## config.mk

```make
export PLATFORM = asap7
export DESIGN_NAME = nios_lcell_counter_chain_flat
export DESIGN_NICKNAME = d
export VERILOG_FILES = /design/src/rtl/nios_lcell_counter_chain_pkg.sv /design/src/rtl/nios_lcell_counter_chain_if.sv /design/src/rtl/nios_lcell_counter_chain_count_step.sv /design/src/rtl/nios_lcell_counter_chain.sv /design/src/flat_wrapper.sv
export SDC_FILE = /design/constraint.sdc
export NUM_CORES = 1
export LEC_CHECK = 0
export ABC_CLOCK_PERIOD_IN_PS = 210
export BUFFER_PORTS_ARGS = -buffer_cell BUFx4_ASAP7_75t_R
export CAP_MARGIN = 40
export CORE_UTILIZATION = 47
export CORNER = TC
export CTS_CLUSTER_DIAMETER = 25
export DETAILED_ROUTE_END_ITERATION = 12
export GPL_ROUTABILITY_DRIVEN = 1
export PLACE_DENSITY = 0.83
export SLEW_MARGIN = 20
export SYNTH_ARGS = -nofsm -noshare
export SYNTH_HDL_FRONTEND = slang
export SYNTH_HIERARCHICAL = 1
export SYNTH_MINIMUM_KEEP_SIZE = 0
export SYNTH_SLANG_ARGS = --single-unit
```

## constraint.sdc

```tcl
# times in ps, capacitances in fF
create_clock -name clk -period 210 [get_ports clk]
set_clock_uncertainty 5 [all_clocks]
set_input_delay 21 -clock clk [delete_from_list [all_inputs] [get_ports clk]]
set_output_delay 21 -clock clk [all_outputs]
set_load 0.5 [all_outputs]
```

## src/rtl/nios_lcell_counter_chain_pkg.sv

```systemverilog
// nios_lcell_pkg: shared constants and helpers for the lcell counter chain
//   MODE_COUNTER / MODE_NORMAL : OPERATION_MODE values
//   CNT_UP / CNT_DN            : updown encodings
//   clamp_to_max               : limit a value to the terminal count
package nios_lcell_pkg;
    localparam MODE_COUNTER = "counter";
    localparam MODE_NORMAL  = "normal";
    localparam logic CNT_UP = 1'b1;
    localparam logic CNT_DN = 1'b0;

    function automatic logic [32:0] clamp_to_max(input logic [32:0] v, input logic [32:0] m);
        return (v > m) ? m : v;
    endfunction
endpackage

```

## src/rtl/nios_lcell_counter_chain_if.sv

```systemverilog
// nios_lcell_if: control/status bundle of one counter cell
//   master drives ena, sclr, sload, sload_data, updown, cin
//   slave (the cell) drives regout, cout, tc, ovf
interface nios_lcell_if #(parameter int WIDTH = 16);
    logic             ena;
    logic             sclr;
    logic             sload;
    logic [WIDTH-1:0] sload_data;
    logic             updown;
    logic             cin;
    logic [WIDTH-1:0] regout;
    logic             cout;
    logic             tc;
    logic             ovf;

    modport master (output ena, sclr, sload, sload_data, updown, cin,
                    input  regout, cout, tc, ovf);
    modport slave  (input  ena, sclr, sload, sload_data, updown, cin,
                    output regout, cout, tc, ovf);
endinterface

```

## src/rtl/nios_lcell_counter_chain_count_step.sv

```systemverilog
// nios_lcell_count_step: combinational next count, terminal condition and cascade carry
//   regout   : current count
//   updown   : direction (CNT_UP / CNT_DN)
//   count_en : counting qualified this cycle
//   next_val : value after one count step (wrap or saturate applied)
//   term     : count sits at the limit for the current direction
//   cout     : count_en & term, feeds the next cell's cin
module nios_lcell_count_step
    import nios_lcell_pkg::*;
#(
    parameter int             WIDTH     = 16,
    parameter logic [WIDTH:0] MAX_COUNT = {1'b0, {WIDTH{1'b1}}},
    parameter bit             SATURATE  = 1'b0
) (
    input  logic [WIDTH-1:0] regout,
    input  logic             updown,
    input  logic             count_en,
    output logic [WIDTH-1:0] next_val,
    output logic             term,
    output logic             cout
);
    logic [WIDTH:0] cur;

    // One extra bit keeps the +1 at an all-ones MAX_COUNT from aliasing to zero in the compare
    always_comb begin
        cur      = {1'b0, regout};
        term     = (updown == CNT_UP) ? (cur == MAX_COUNT) : (cur == '0);
        next_val = (updown == CNT_UP)
                 ? (term ? (SATURATE ? regout : '0) : WIDTH'(cur + 1'b1))
                 : (term ? (SATURATE ? '0 : WIDTH'(MAX_COUNT)) : WIDTH'(cur - 1'b1));
        cout     = count_en & term;
    end
endmodule

```

## src/rtl/nios_lcell_counter_chain.sv

```systemverilog
// nios_lcell_counter_chain: cascadable WIDTH-bit counter/register cell
//   clk, reset_n : clock and synchronous active-low reset
//   bus (slave)  : ena/sclr/sload/sload_data/updown/cin in; regout/cout/tc/ovf out
module nios_lcell_counter_chain
    import nios_lcell_pkg::*;
#(
    parameter int               WIDTH          = 16,
    parameter                   OPERATION_MODE = "counter",
    parameter logic [WIDTH:0]   MAX_COUNT      = {1'b0, {WIDTH{1'b1}}},
    parameter bit               SATURATE       = 1'b0,
    parameter logic [WIDTH-1:0] POWER_UP       = '0,
    parameter bit               CIN_USED       = 1'b0
) (
    input logic         clk,
    input logic         reset_n,
    nios_lcell_if.slave bus
);
    localparam bit IS_CNT = (OPERATION_MODE == MODE_COUNTER);

    logic [WIDTH-1:0] regout_d, regout_q, next_val, load_val;
    logic             tc_d, tc_q, ovf_d, ovf_q;
    logic             count_en, term, step_cout;

    nios_lcell_count_step #(.WIDTH(WIDTH), .MAX_COUNT(MAX_COUNT), .SATURATE(SATURATE)) u_step (
        .regout   (regout_q),
        .updown   (bus.updown),
        .count_en (count_en),
        .next_val (next_val),
        .term     (term),
        .cout     (step_cout)
    );

    always_comb begin
        count_en = bus.ena & (bus.cin | !CIN_USED) & ~bus.sclr & ~bus.sload;
        load_val = WIDTH'(clamp_to_max(33'(bus.sload_data), 33'(MAX_COUNT)));
        regout_d = regout_q;
        tc_d     = 1'b0;
        ovf_d    = ovf_q;
        if (bus.ena && bus.sclr) begin
            regout_d = '0;
            ovf_d    = 1'b0;
        end else if (!IS_CNT) begin
            regout_d = bus.ena ? load_val : regout_q;
        end else if (bus.ena && bus.sload) begin
            regout_d = load_val;
        end else if (count_en) begin
            regout_d = next_val;
            tc_d     = term;
            ovf_d    = ovf_q | term;
        end
    end

    always_ff @(posedge clk) begin
        if (!reset_n) begin
            regout_q <= POWER_UP;
            tc_q     <= 1'b0;
            ovf_q    <= 1'b0;
        end else begin
            regout_q <= regout_d;
            tc_q     <= tc_d;
            ovf_q    <= ovf_d;
        end
    end

    assign bus.regout = regout_q;
    assign bus.cout   = IS_CNT & step_cout;
    assign bus.tc     = tc_q;
    assign bus.ovf    = ovf_q;
endmodule

```

## src/flat_wrapper.sv

```systemverilog
// flat-port wrapper written by rule: the top's interface ports become plain ports
module nios_lcell_counter_chain_flat import nios_lcell_pkg::*;
#(
    parameter int               WIDTH          = 16,
    parameter                   OPERATION_MODE = "       ",
    parameter logic [WIDTH:0]   MAX_COUNT      = {1'b0, {WIDTH{1'b1}}},
    parameter bit               SATURATE       = 1'b0,
    parameter logic [WIDTH-1:0] POWER_UP       = '0,
    parameter bit               CIN_USED       = 1'b0
)
  (clk, reset_n, bus_ena, bus_sclr, bus_sload, bus_sload_data, bus_updown, bus_cin, bus_regout, bus_cout, bus_tc, bus_ovf);
  nios_lcell_if #(.WIDTH(WIDTH)) bus_i ();
  input logic clk;
  input logic reset_n;
  input wire logic [$bits(bus_i.ena)-1:0] bus_ena;
  input wire logic [$bits(bus_i.sclr)-1:0] bus_sclr;
  input wire logic [$bits(bus_i.sload)-1:0] bus_sload;
  input wire logic [$bits(bus_i.sload_data)-1:0] bus_sload_data;
  input wire logic [$bits(bus_i.updown)-1:0] bus_updown;
  input wire logic [$bits(bus_i.cin)-1:0] bus_cin;
  output wire logic [$bits(bus_i.regout)-1:0] bus_regout;
  output wire logic [$bits(bus_i.cout)-1:0] bus_cout;
  output wire logic [$bits(bus_i.tc)-1:0] bus_tc;
  output wire logic [$bits(bus_i.ovf)-1:0] bus_ovf;
  assign bus_i.ena = bus_ena;
  assign bus_i.sclr = bus_sclr;
  assign bus_i.sload = bus_sload;
  assign bus_i.sload_data = bus_sload_data;
  assign bus_i.updown = bus_updown;
  assign bus_i.cin = bus_cin;
  assign bus_regout = bus_i.regout;
  assign bus_cout = bus_i.cout;
  assign bus_tc = bus_i.tc;
  assign bus_ovf = bus_i.ovf;
  nios_lcell_counter_chain #(.WIDTH(WIDTH), .OPERATION_MODE(OPERATION_MODE), .MAX_COUNT(MAX_COUNT), .SATURATE(SATURATE), .POWER_UP(POWER_UP), .CIN_USED(CIN_USED)) u_core (.clk(clk), .reset_n(reset_n), .bus(bus_i));
endmodule
```

# [Word level (Yosys, flattened, before mapping)]
# Cells that the tools add are included.
[word_totals] ff_bits=16 output_inout_bits=19 inputBits=23 word_cells=4
[op_classes] n_bitwise=1 n_reduce_logical=2
[ops] cell="$reduce_or 2->1" count=1
[ops] cell="$logic_and 1x1->1" count=1
[ops] cell="$not 1->1" count=1

# [Logic depth before layout (Yosys ltp)]
# Gate-level depths: netlist (run 1).
[logic_depth] ltp_word=2 depth_mapped=4 ltp_nobuf=3

# [Least setup slack after synthesis (run 1)]
# No wires, ideal clock.
[synth_path] path_kind="input port to flip-flop" start="in bus_sclr" end="reg u_core.regout_q[10], in the netlist u_core/bus.regout[10]" setup_ps=20.4 path_stages=4 setup_slack_ps=92.8 t_required_ps=184.6 arrival_ps=91.8 n_path_buf=1 path_cell_list="INVx1 -> AND2x4 -> BUFx6f -> AO32x1"
[synth_between] elab_chain_cells=2
[synth_rtl] element="from (decl)" line="flat_wrapper.sv:16" text="input wire logic [$bits(bus_i.sclr)-1:0] bus_sclr;"
[synth_rtl] element="$logic_and 1x1->1" line="nios_lcell_counter_chain.sv:39" text="if (bus.ena && bus.sclr) begin"
[synth_rtl] element="$reduce_or 2->1 (no source line)"
[synth_rtl] element="to (signal assigned)" line="nios_lcell_counter_chain.sv:59" text="regout_q <= regout_d;"
[synth_rtl] element="to (decl)" line="nios_lcell_counter_chain.sv:20" text="logic [WIDTH-1:0] regout_d, regout_q, next_val, load_val;"
# Every way passes these cells.
# A chain may end at the register's enable or synchronous reset.

# [Worst setup path after layout (run 1)]
[layout_path] start="reg u_core.regout_q[9], in the netlist u_core/bus.regout[9]" end="out bus_regout[9]"
[layout_lines] element="to (decl)" line="flat_wrapper.sv:21" text="output wire logic [$bits(bus_i.regout)-1:0] bus_regout;"
# No word-level cell between the ends.

==> flow_summary.yaml, run 1 <==
detailed_routing:
  wire_per_inst_um: 1.19
  vias_per_cell: 5.22
  routed-wl-m4_um: 20
  drt_wl_total_um: 183
  wl_m3_um: 80
  dr.first_iter.drc_count: 31
  num_vias: 804
  drc: 0
  wl_m2_um: 62
  detail-route-antenna-nets: 0
  drt_pass1_iterations: 2
logic_synthesis:
  synth_top_area_share: 0.486
  synth_xor_area_frac: 0
  synth_comb_area_leader: "compound AO/OA/AOI/OAI gates"
  synthDistinctLibCells: 9
  syn_inst: 75
  seq_area_frac_synth: 0.486
  synth-seq-cells: 16
  syn-cell-area_um2: 9.61
  syn_area_per_cell_um2: 0.128
  ys_warn_count: 33
  synth_area_leader_cell: "DFFHQNx1"
  synth_compound_area_frac: 0.194
  yosys-top-cells-area: "DFFHQNx1, AO32x1, NOR2x1"
  synthAdderAreaFrac: 0
  synth_simple_gate_area_share: 0.161
setup_path:
  r2r_cells: 2
  slowest_stage: "DFFHQNx1"
  path_class: "reg2out"
  cp-end-kind: "primary output"
  cpPeakStageDelay_ps: 60
  path_max_fanout: 2
  cp-start-kind: "flip-flop"
  worstPathArrival_ps: 139
  crit_family: "flip-flops"
  rrSetupSlack_ps: 97
  r2r_end: "u_core/bus.regout[11]"
  critPathBufInv: 2
  required_ps: 184
  reg2reg_from: "u_core/bus.regout[11]"
  path_cells: "INVx1, BUFx4"
placed_design:
  portBuffers: 35
  gp_congestion: 0.490
  dpl.hpwl_um: 134
  place_area_um2: 13.5
global_routing:
  overflow: 0
  grt_pass1_vias: 759
  grtUsageTotal: 0.0535
  grt_pass1_wl_um: 281
  grt_max_degree: 33
pwr:
  power_density_mw_per_mm2: 11400
  cellLeakagePower_nw: 13.6
  irDropWorstVdd_mv: 3.57
min_path:
  hold_depth: 2
  min_to: "u_core/bus.regout[8]"
  hp-start: "bus_sload_data[8]"
  worstHoldPathType: "in2reg"
floorplanning:
  core_um2: 19.4
  die-area_um2: 42.5
  fp-row-count: 16
  pin_count: 42
  die_h_um: 6.52
  fp.dieW_um: 6.52
  initial_core_util: 0.496
cells_and_area:
  areaGrowthSynthToFinish_pct: 53.7
  drive_gt1_frac: 0.443
  nets: 147
  diodes: 0
  post-route-util: 0.763
  nFillCells: 104
  largest_reg_flops: 16
  design_area_um2: 14.8
timing:
  period_share: 0.787
  tns_ps: 0
  setup_viol: 0
  hold_viol: 0
  rsz0062_at_grt: "no"
  fmax_ghz: 6.05
  slew_headroom: 0.785
  slew_viol_final: 0
  min_period_ps: 165
  tightest_slew_ps: 68.7
clock_network:
  ctsHoldBuffers: 0
  cts_tree: "built"
  numCtsBuffers: 3
  clockBufferDepth: 2
  cts.sinks: 16
  cts_setup_buffers: 0
  clockRootBuffer: "BUFx2"
  ctsResizeCount: 0
  htree_num_levels: 1
  path_clk_slew_ps: 26
  insertion_delay_ps: 41
job:
  cap_violations: 0
run_status:
  status: "finished clean"
cell usage in the layout, fill, tap and decap left out:
cell	n
AND2x4	1
AO32x1	16
BUFx2	18
BUFx4	35
DFFHQNx1	16
INVx1	17
NOR2x1	16
TIELOx1	3
worst max path at each step:
stage / from / end / depth (start not counted)
final: u_core/bus.regout[9] / bus_regout[9] / 2
after global routing: u_core/bus.regout[9] / bus_regout[9] / 2
after CTS: u_core/bus.regout[9] / bus_regout[9] / 2
after detailed placement: bus_ena / u_core/bus.regout[8] / 3
after global placement: reset_n / u_core/bus.regout[7] / 3
after floorplan: bus_sclr / u_core/bus.regout[10] / 4
metal layers:
metal,share of wire,GRT usage,up-vias
M3,0.44,0.0881,50
M5,0.11,0.0512,0
M6,0,0,0
M1,-,-,338
M7,0,0,-
M4,0.11,0.0330,26
M2,0.34,0.0970,390
kinds of logic after synthesis:
logic type,count (synthesis)
buf+inv,25
simple gates,17
compound gates,16
flops,16
other cells,1
metrics by stage:
stage               worst slack [ps]  hold slack, ps  total power [W]  std cells
global placement                72.1            50.6         0.000127        136
finish                          44.8            3.88         0.000168        154
floorplan                       92.8            23.0         0.000113         77
detailed placement              70.5            51.3         0.000127        136
global route                    38.2          0.0161         0.000174        154
CTS                             43.9            1.08         0.000165        139
power breakdown:
group / total, W / leakage [nW] / internal (W) / switching [W]
clock: 0.0000401 / 0.205 / 0.0000149 / 0.0000252
combinational: 0.0000316 / 9.79 / 0.0000204 / 0.0000111
sequential: 0.0000965 / 3.56 / 0.0000940 / 0.00000245
final cells by class:
| class | instances | area (um2) | share of cell area |
|---|---|---|---|
| flip-flops and latches | 16 | 4.67 | 0.316 |
| repair buffers | 50 | 4.67 | 0.316 |
| multi-input cells | 33 | 3.41 | 0.231 |
| well taps | 32 | 0.933 | 0.0632 |
| inverters | 17 | 0.744 | 0.0503 |
| clock buffers | 3 | 0.219 | 0.0148 |
| tie cells | 3 | 0.131 | 0.00888 |
cell usage after synthesis:
| library cell | number |
|---|---|
| AND2x4 | 1 |
| AO32x1 | 16 |
| BUFx2 | 5 |
| BUFx3 | 1 |
| BUFx6f | 2 |
| DFFHQNx1 | 16 |
| INVx1 | 17 |
| NOR2x1 | 16 |
| TIELOx1 | 1 |
Power figures use the tool's default switching activity.
==> run 2, diff against run 1 <==
--- a/config.mk
+++ b/config.mk
@@ -5,15 +5,15 @@
 export SDC_FILE = /design/constraint.sdc
 export NUM_CORES = 1
 export LEC_CHECK = 0
-export ABC_CLOCK_PERIOD_IN_PS = 210
+export ABC_CLOCK_PERIOD_IN_PS = 140
 export BUFFER_PORTS_ARGS = -buffer_cell BUFx4_ASAP7_75t_R
 export CAP_MARGIN = 40
-export CORE_UTILIZATION = 47
+export CORE_UTILIZATION = 40
 export CORNER = TC
 export CTS_CLUSTER_DIAMETER = 25
 export DETAILED_ROUTE_END_ITERATION = 12
 export GPL_ROUTABILITY_DRIVEN = 1
-export PLACE_DENSITY = 0.83
+export PLACE_DENSITY = 0.75
 export SLEW_MARGIN = 20
 export SYNTH_ARGS = -nofsm -noshare
 export SYNTH_HDL_FRONTEND = slang
==> constraint.sdc (replaced) <==
# times in ps, capacitances in fF
create_clock -name clk -period 140 [get_ports clk]
set_clock_uncertainty 5 [all_clocks]
set_input_delay 14 -clock clk [delete_from_list [all_inputs] [get_ports clk]]
set_output_delay 14 -clock clk [all_outputs]
set_load 0.5 [all_outputs]
==> run 2 against run 1 <==
Effect of this change:
- critical path type unchanged
- largest power group unchanged
- cell count grew 17%
- register-to-register slack got worse by 100 ps
- wire length rose by 22%
- global-route usage up 0.40 points
- the run now ends with setup timing unresolved
- clock-buffer cell count stayed put
- critical endpoint is now bus_regout[14]
- hold slack better by 6.9 ps
==> flow_summary.yaml, run 2 (synthesized netlist as in run 1, its figures left out) <==
min_path:
  hp-start: "bus_sload_data[15]"
  worstHoldPathType: "in2reg"
  min_to: "u_core/bus.regout[15]"
  hold_depth: 3
global_routing:
  global_route.usage.m3: 0.106
  top_usage_layer: "M2"
  grt_pass1_wl_um: 356
  grt_pass1_vias: 855
  use_m2: 0.116
  grtUsagem4: 0.0377
  overflow: 0
  grtUsageTotal: 0.0575
  grt_max_degree: 33
cells_and_area:
  nFillCells: 126
  nets: 171
  areaGrowthSynthToFinish_pct: 80.9
  drive_gt1_frac: 0.534
  largest_reg_flops: 16
  multi_input_area_um2: 3.41
  ff_latch_area_um2: 4.67
  final_cell_mix: "BUFx2, BUFx4, BUFx3, INVx1"
  diodes: 0
  finalNonFillerCells: 180
floorplanning:
  initial_core_util: 0.431
  core_um2: 22.3
  fp-row-count: 17
  die_h_um: 6.90
  pin_count: 42
  die-area_um2: 47.6
  fp.dieW_um: 6.90
detailed_routing:
  routed-wl-m4_um: 32
  drt_pass1_iterations: 3
  wl_m2_um: 79
  drc: 0
  wl_m3_um: 105
  num_vias: 900
  vias_per_cell: 5.00
  detail-route-antenna-nets: 0
  wire_per_inst_um: 1.24
  drt_wl_total_um: 224
  dr.first_iter.drc_count: 27
setup_path:
  slowest_stage: "DFFHQNx1"
  cp-start-kind: "flip-flop"
  rrSetupSlack_ps: -5
  r2r_end: "u_core/bus.regout[14]"
  path_max_fanout: 2
  r2r_cells: 4
  path_cells: "INVx1, BUFx4f"
  required_ps: 121
  path_class: "reg2out"
  worstPathArrival_ps: 135
  reg2reg_from: "u_core/bus.regout[14]"
  cp-end-kind: "primary output"
  cpPeakStageDelay_ps: 58
timing:
  slew_headroom: 0.783
  min_period_ps: 154
  setup_ws_ps: -14.1
  rsz0062_at_grt: "yes"
  period_share: 1.10
  fmax_ghz: 6.49
  setup_viol: 22
  slew_viol_final: 0
  hold_viol: 0
  tightest_slew_ps: 69.5
job:
  cap_violations: 0
clock_network:
  cts_tree: "built"
  insertion_delay_ps: 42
  path_clk_slew_ps: 27
  clockRootBuffer: "BUFx2"
  cts.sinks: 16
  htree_num_levels: 1
  numCtsBuffers: 3
  clockBufferDepth: 2
pwr:
  irDropWorstVdd_mv: 7.09
  cellLeakagePower_nw: 18.8
  power_density_mw_per_mm2: 15500
  p_total_w: 0.000269
placed_design:
  post-place-ws_ps: 7.75
  gp_congestion: 0.494
  portBuffers: 35
  placed_cells: 139
  dpl.hpwl_um: 135
run_status:
  violations: "setup timing"
  status: "finished, violations left"
[run 2: per-layer routing]
metal | vias up | part of all wire
M7 | - | 0
M4 | 14 | 0.14
M2 | 436 | 0.35
M3 | 62 | 0.47
M1 | 386 | -
M5 | 2 | 0.031
M6 | 0 | 0
[run 2: where the power goes]
part | switching [W] | internal (W) | total [W]
combinational | 0.0000215 | 0.0000415 | 0.0000631
clock | 0.0000393 | 0.0000223 | 0.0000616
sequential | 0.00000285 | 0.000141 | 0.000144
total | 0.0000637 | 0.000205 | 0.000269
[run 2: layout make-up]
class | instances | area share
timing repair buffer | 74 | 0.415
multi-input combinational | 33 | 0.196
inverter | 17 | 0.0428
clock buffer | 3 | 0.0126
sequential | 16 | 0.268
tap | 34 | 0.0570
tie | 3 | 0.00755
[run 2: critical path, delay by kind of cell (launching register included)]
kind / cells / cell delay [ps]
buf+inv: 2 / 34
flops: 1 / 58
[run 2: metrics by stage]
step                      instance area [um2]  TNS, ps  utilization  hold WS (ps)
after floorplan                          9.70        0            -          16.0
after global placement                   13.6        0        0.610          43.7
after detailed placement                 13.6        0        0.610          44.3
after CTS                                16.6     -170        0.745          10.8
after global routing                     17.4     -302        0.779          9.03
final                                    17.4     -185        0.779          10.8
[run 2: worst max-delay path by stage]
stage | cells after the start | start | to | slack, ps
final | 2 | u_core/bus.regout[14] | bus_regout[14] | -14
after global routing | 2 | u_core/bus.regout[5] | bus_regout[5] | -18
after CTS | 2 | u_core/bus.regout[14] | bus_regout[14] | -13
after detailed placement | 3 | bus_ena | u_core/bus.regout[6] | 8
after global placement | 3 | bus_ena | u_core/bus.regout[7] | 10
after floorplan | 2 | u_core/bus.regout[11] | u_core/bus.regout[11] | 27
[run 2: timing repair]
action | CTS | global route
setup buffers | 16 | 6
pin swaps | 0 | 6
endpoints found under the setup margin | 16 | 16
endpoints found under the hold margin | 16 | 0
gates resized for setup | 16 | 4
hold buffers | 16 | 0
==> run 3, diff against run 2 <==
--- a/config.mk
+++ b/config.mk
@@ -5,16 +5,17 @@
 export SDC_FILE = /design/constraint.sdc
 export NUM_CORES = 1
 export LEC_CHECK = 0
+export ABC_AREA = 1
 export ABC_CLOCK_PERIOD_IN_PS = 140
 export BUFFER_PORTS_ARGS = -buffer_cell BUFx4_ASAP7_75t_R
 export CAP_MARGIN = 40
-export CORE_UTILIZATION = 40
+export CORE_ASPECT_RATIO = 1.75
+export CORE_UTILIZATION = 43
 export CORNER = TC
 export CTS_CLUSTER_DIAMETER = 25
 export DETAILED_ROUTE_END_ITERATION = 12
 export GPL_ROUTABILITY_DRIVEN = 1
-export PLACE_DENSITY = 0.75
-export SLEW_MARGIN = 20
+export PLACE_DENSITY = 0.76
 export SYNTH_ARGS = -nofsm -noshare
 export SYNTH_HDL_FRONTEND = slang
 export SYNTH_HIERARCHICAL = 1
==> run 3 against run 2 <==
Effect of this change:
- the run still ends with setup timing unresolved
- clock power grew 27%
- cell count increased by 21%
- utilization decreased by 6.3 points
- wire length is 3.6% lower
- hold slack worse by 9.4 ps
- register-to-register slack worse by 2 ps
- largest power group unchanged
==> flow_summary.yaml, run 3 <==
detailed_routing:
  num_vias: 889
  wl_m3_um: 112
  routed-wl-m4_um: 19
  drt_pass1_iterations: 3
  vias_per_cell: 4.08
  wl_m2_um: 68
  detail-route-antenna-nets: 0
  dr.first_iter.drc_count: 15
  drt_wl_total_um: 216
  drc: 0
  wire_per_inst_um: 0.991
logic_synthesis:
  synthDistinctLibCells: 11
  synth.most_common_cell: "NOR2x1"
  synth_area_leader_cell: "DFFHQNx1"
  ys_warn_count: 33
  syn_area_per_cell_um2: 0.120
  syn-cell-area_um2: 12.7
  synth_top_area_share: 0.368
  synth_common_cells: "NOR2x1, AND2x2, DFFHQNx1, INVx1, NOR2x2"
  yosys-top-cells-area: "DFFHQNx1, NOR2x1, NOR2x2"
  async_flop_share: 0
  synth-seq-cells: 16
  ys.flop_type: "DFFHQNx1"
  seq_area_frac_synth: 0.368
  syn_inst: 106
clock_network:
  cts.sinks: 16
  ctsHoldBuffers: 0
  cts_tree: "built"
  htree_num_levels: 1
  clockBufferDepth: 2
  clockRootBuffer: "BUFx2"
  path_clk_slew_ps: 30
  insertion_delay_ps: 44
  numCtsBuffers: 3
pwr:
  p_total_w: 0.000313
  power_density_mw_per_mm2: 15400
  p_comb_frac: 0.286
  power_switching_w: 0.0000834
  irDropWorstVdd_mv: 4.08
  cellLeakagePower_nw: 20.0
  intPower_w: 0.000230
  seqPwrFrac: 0.464
  swShare: 0.266
  clkPwrFrac: 0.250
setup_path:
  r2r_cells: 5
  slowest_stage: "DFFHQNx1"
  cpPeakStageDelay_ps: 60
  path_max_fanout: 2
  path_class: "reg2out"
  required_ps: 121
  worstPathArrival_ps: 137
  path_cells: "INVx1, BUFx4f"
  cp-start-kind: "flip-flop"
  rrSetupSlack_ps: -6
  cp-end-kind: "primary output"
timing:
  fmax_ghz: 6.42
  setup_viol: 19
  slew_viol_final: 0
  tightest_slew_ps: 29.7
  hold_viol: 0
  period_share: 1.11
  slew_headroom: 0.907
  min_period_ps: 156
  rsz0062_at_grt: "yes"
  setup_ws_ps: -15.9
  hold_slack_ps: 1.47
min_path:
  hold_depth: 3
  worstHoldPathType: "in2reg"
cells_and_area:
  nFillCells: 167
  ff_latch_area_um2: 4.67
  multi_input_area_um2: 6.53
  finalNonFillerCells: 218
  final_common_cell: "NOR2x1"
  final_cell_mix: "NOR2x1, BUFx4, BUFx3, BUFx4f"
  drive_gt1_frac: 0.566
  diodes: 0
  areaGrowthSynthToFinish_pct: 60.6
  post-route-util: 0.716
  largest_reg_flops: 16
  nets: 190
placed_design:
  placed_cells: 195
  post-place-ws_ps: -1.12
  portBuffers: 35
  gp_congestion: 0.494
  dpl.hpwl_um: 179
global_routing:
  overflow: 0
  grt_max_degree: 12
  grtUsageTotal: 0.0517
  grt_pass1_wl_um: 371
  grt_pass1_vias: 956
floorplanning:
  pin_count: 42
  core_um2: 28.4
  initial_core_util: 0.446
  die-area_um2: 56.1
  fp-row-count: 26
  fp.dieW_um: 6.11
  die_h_um: 9.18
run_status:
  violations: "setup timing"
  status: "finished, violations left"
job:
  cap_violations: 0
run 3: cell types whose count changed after synthesis:
| cell | previous run | this run |
|---|---|---|
| NOR2x2 | 0 | 10 |
| BUFx6f | 2 | 0 |
| BUFx4f | 0 | 2 |
| INVx1 | 17 | 16 |
| NAND2x2 | 0 | 2 |
| AO32x1 | 16 | 0 |
| AND2x4 | 1 | 0 |
| AND2x2 | 0 | 16 |
| BUFx12f | 0 | 1 |
| NOR2x1 | 16 | 38 |
| BUFx2 | 5 | 3 |
run 3: what timing repair did:
item,4_1_cts,5_1_grt
endpoints found under the setup margin,16,16
pin swaps,0,4
gates resized for setup,16,2
setup buffers,13,6
run 3: logic make-up (layout without fill, tap and decap cells):
kind of cell / after synthesis / in the layout / synth area share
AND/OR/NAND/NOR: 66 / 66 / 0.510
flip-flops: 16 / 16 / 0.368
buffers and inverters: 23 / 81 / 0.118
other: 1 / 3 / 0.00345
run 3: critical path: cells and delay by family, from the launching register on:
kind,cells,cell delay (ps)
flip-flops,1,60
buffers and inverters,2,33
run 3: through the flow:
stage | setup TNS (ps) | cell area, um2
2_1_floorplan | 0 | 12.8
3_3_place_gp | -2.30 | 18.0
3_5_place_dp | -4.83 | 18.0
4_1_cts | -224 | 19.7
5_1_grt | -329 | 20.4
6_report | -219 | 20.4
run 3: final cells by class:
type	count	share of cell area
Inverter	16	0.0344
Clock buffer	4	0.0165
Multi-Input combinational cell	66	0.321
Timing Repair Buffer	61	0.319
Tap cell	52	0.0744
Sequential cell	16	0.229
Tie cell	3	0.00644
run 3: routing by layer:
metal,global-route usage,up-vias,share of wire
M6,0,0,0
M2,0.0913,413,0.31
M5,0.0299,0,0.065
M3,0.105,44,0.52
M1,-,410,-
M4,0.0246,22,0.088
M7,0,-,0
run 3: final timing paths:
path	end	start
max	bus_regout[15]	u_core/bus.regout[15]
min	u_core/bus.regout[15]	reset_n
max reg2reg	u_core/bus.regout[10]	u_core/bus.regout[10]
min reg2reg	u_core/bus.regout[4]	u_core/bus.regout[4]
run 3: power groups by stage:
stage / Clock, W / Sequential (W) / Combinational, W
after floorplan: 0 / 0.000151 / 0.0000449
after global placement: 0 / 0.000152 / 0.0000750
after detailed placement: 0 / 0.000152 / 0.0000758
after CTS: 0.0000793 / 0.000145 / 0.0000857
after global routing: 0.0000824 / 0.000146 / 0.0000937
final: 0.0000782 / 0.000145 / 0.0000895
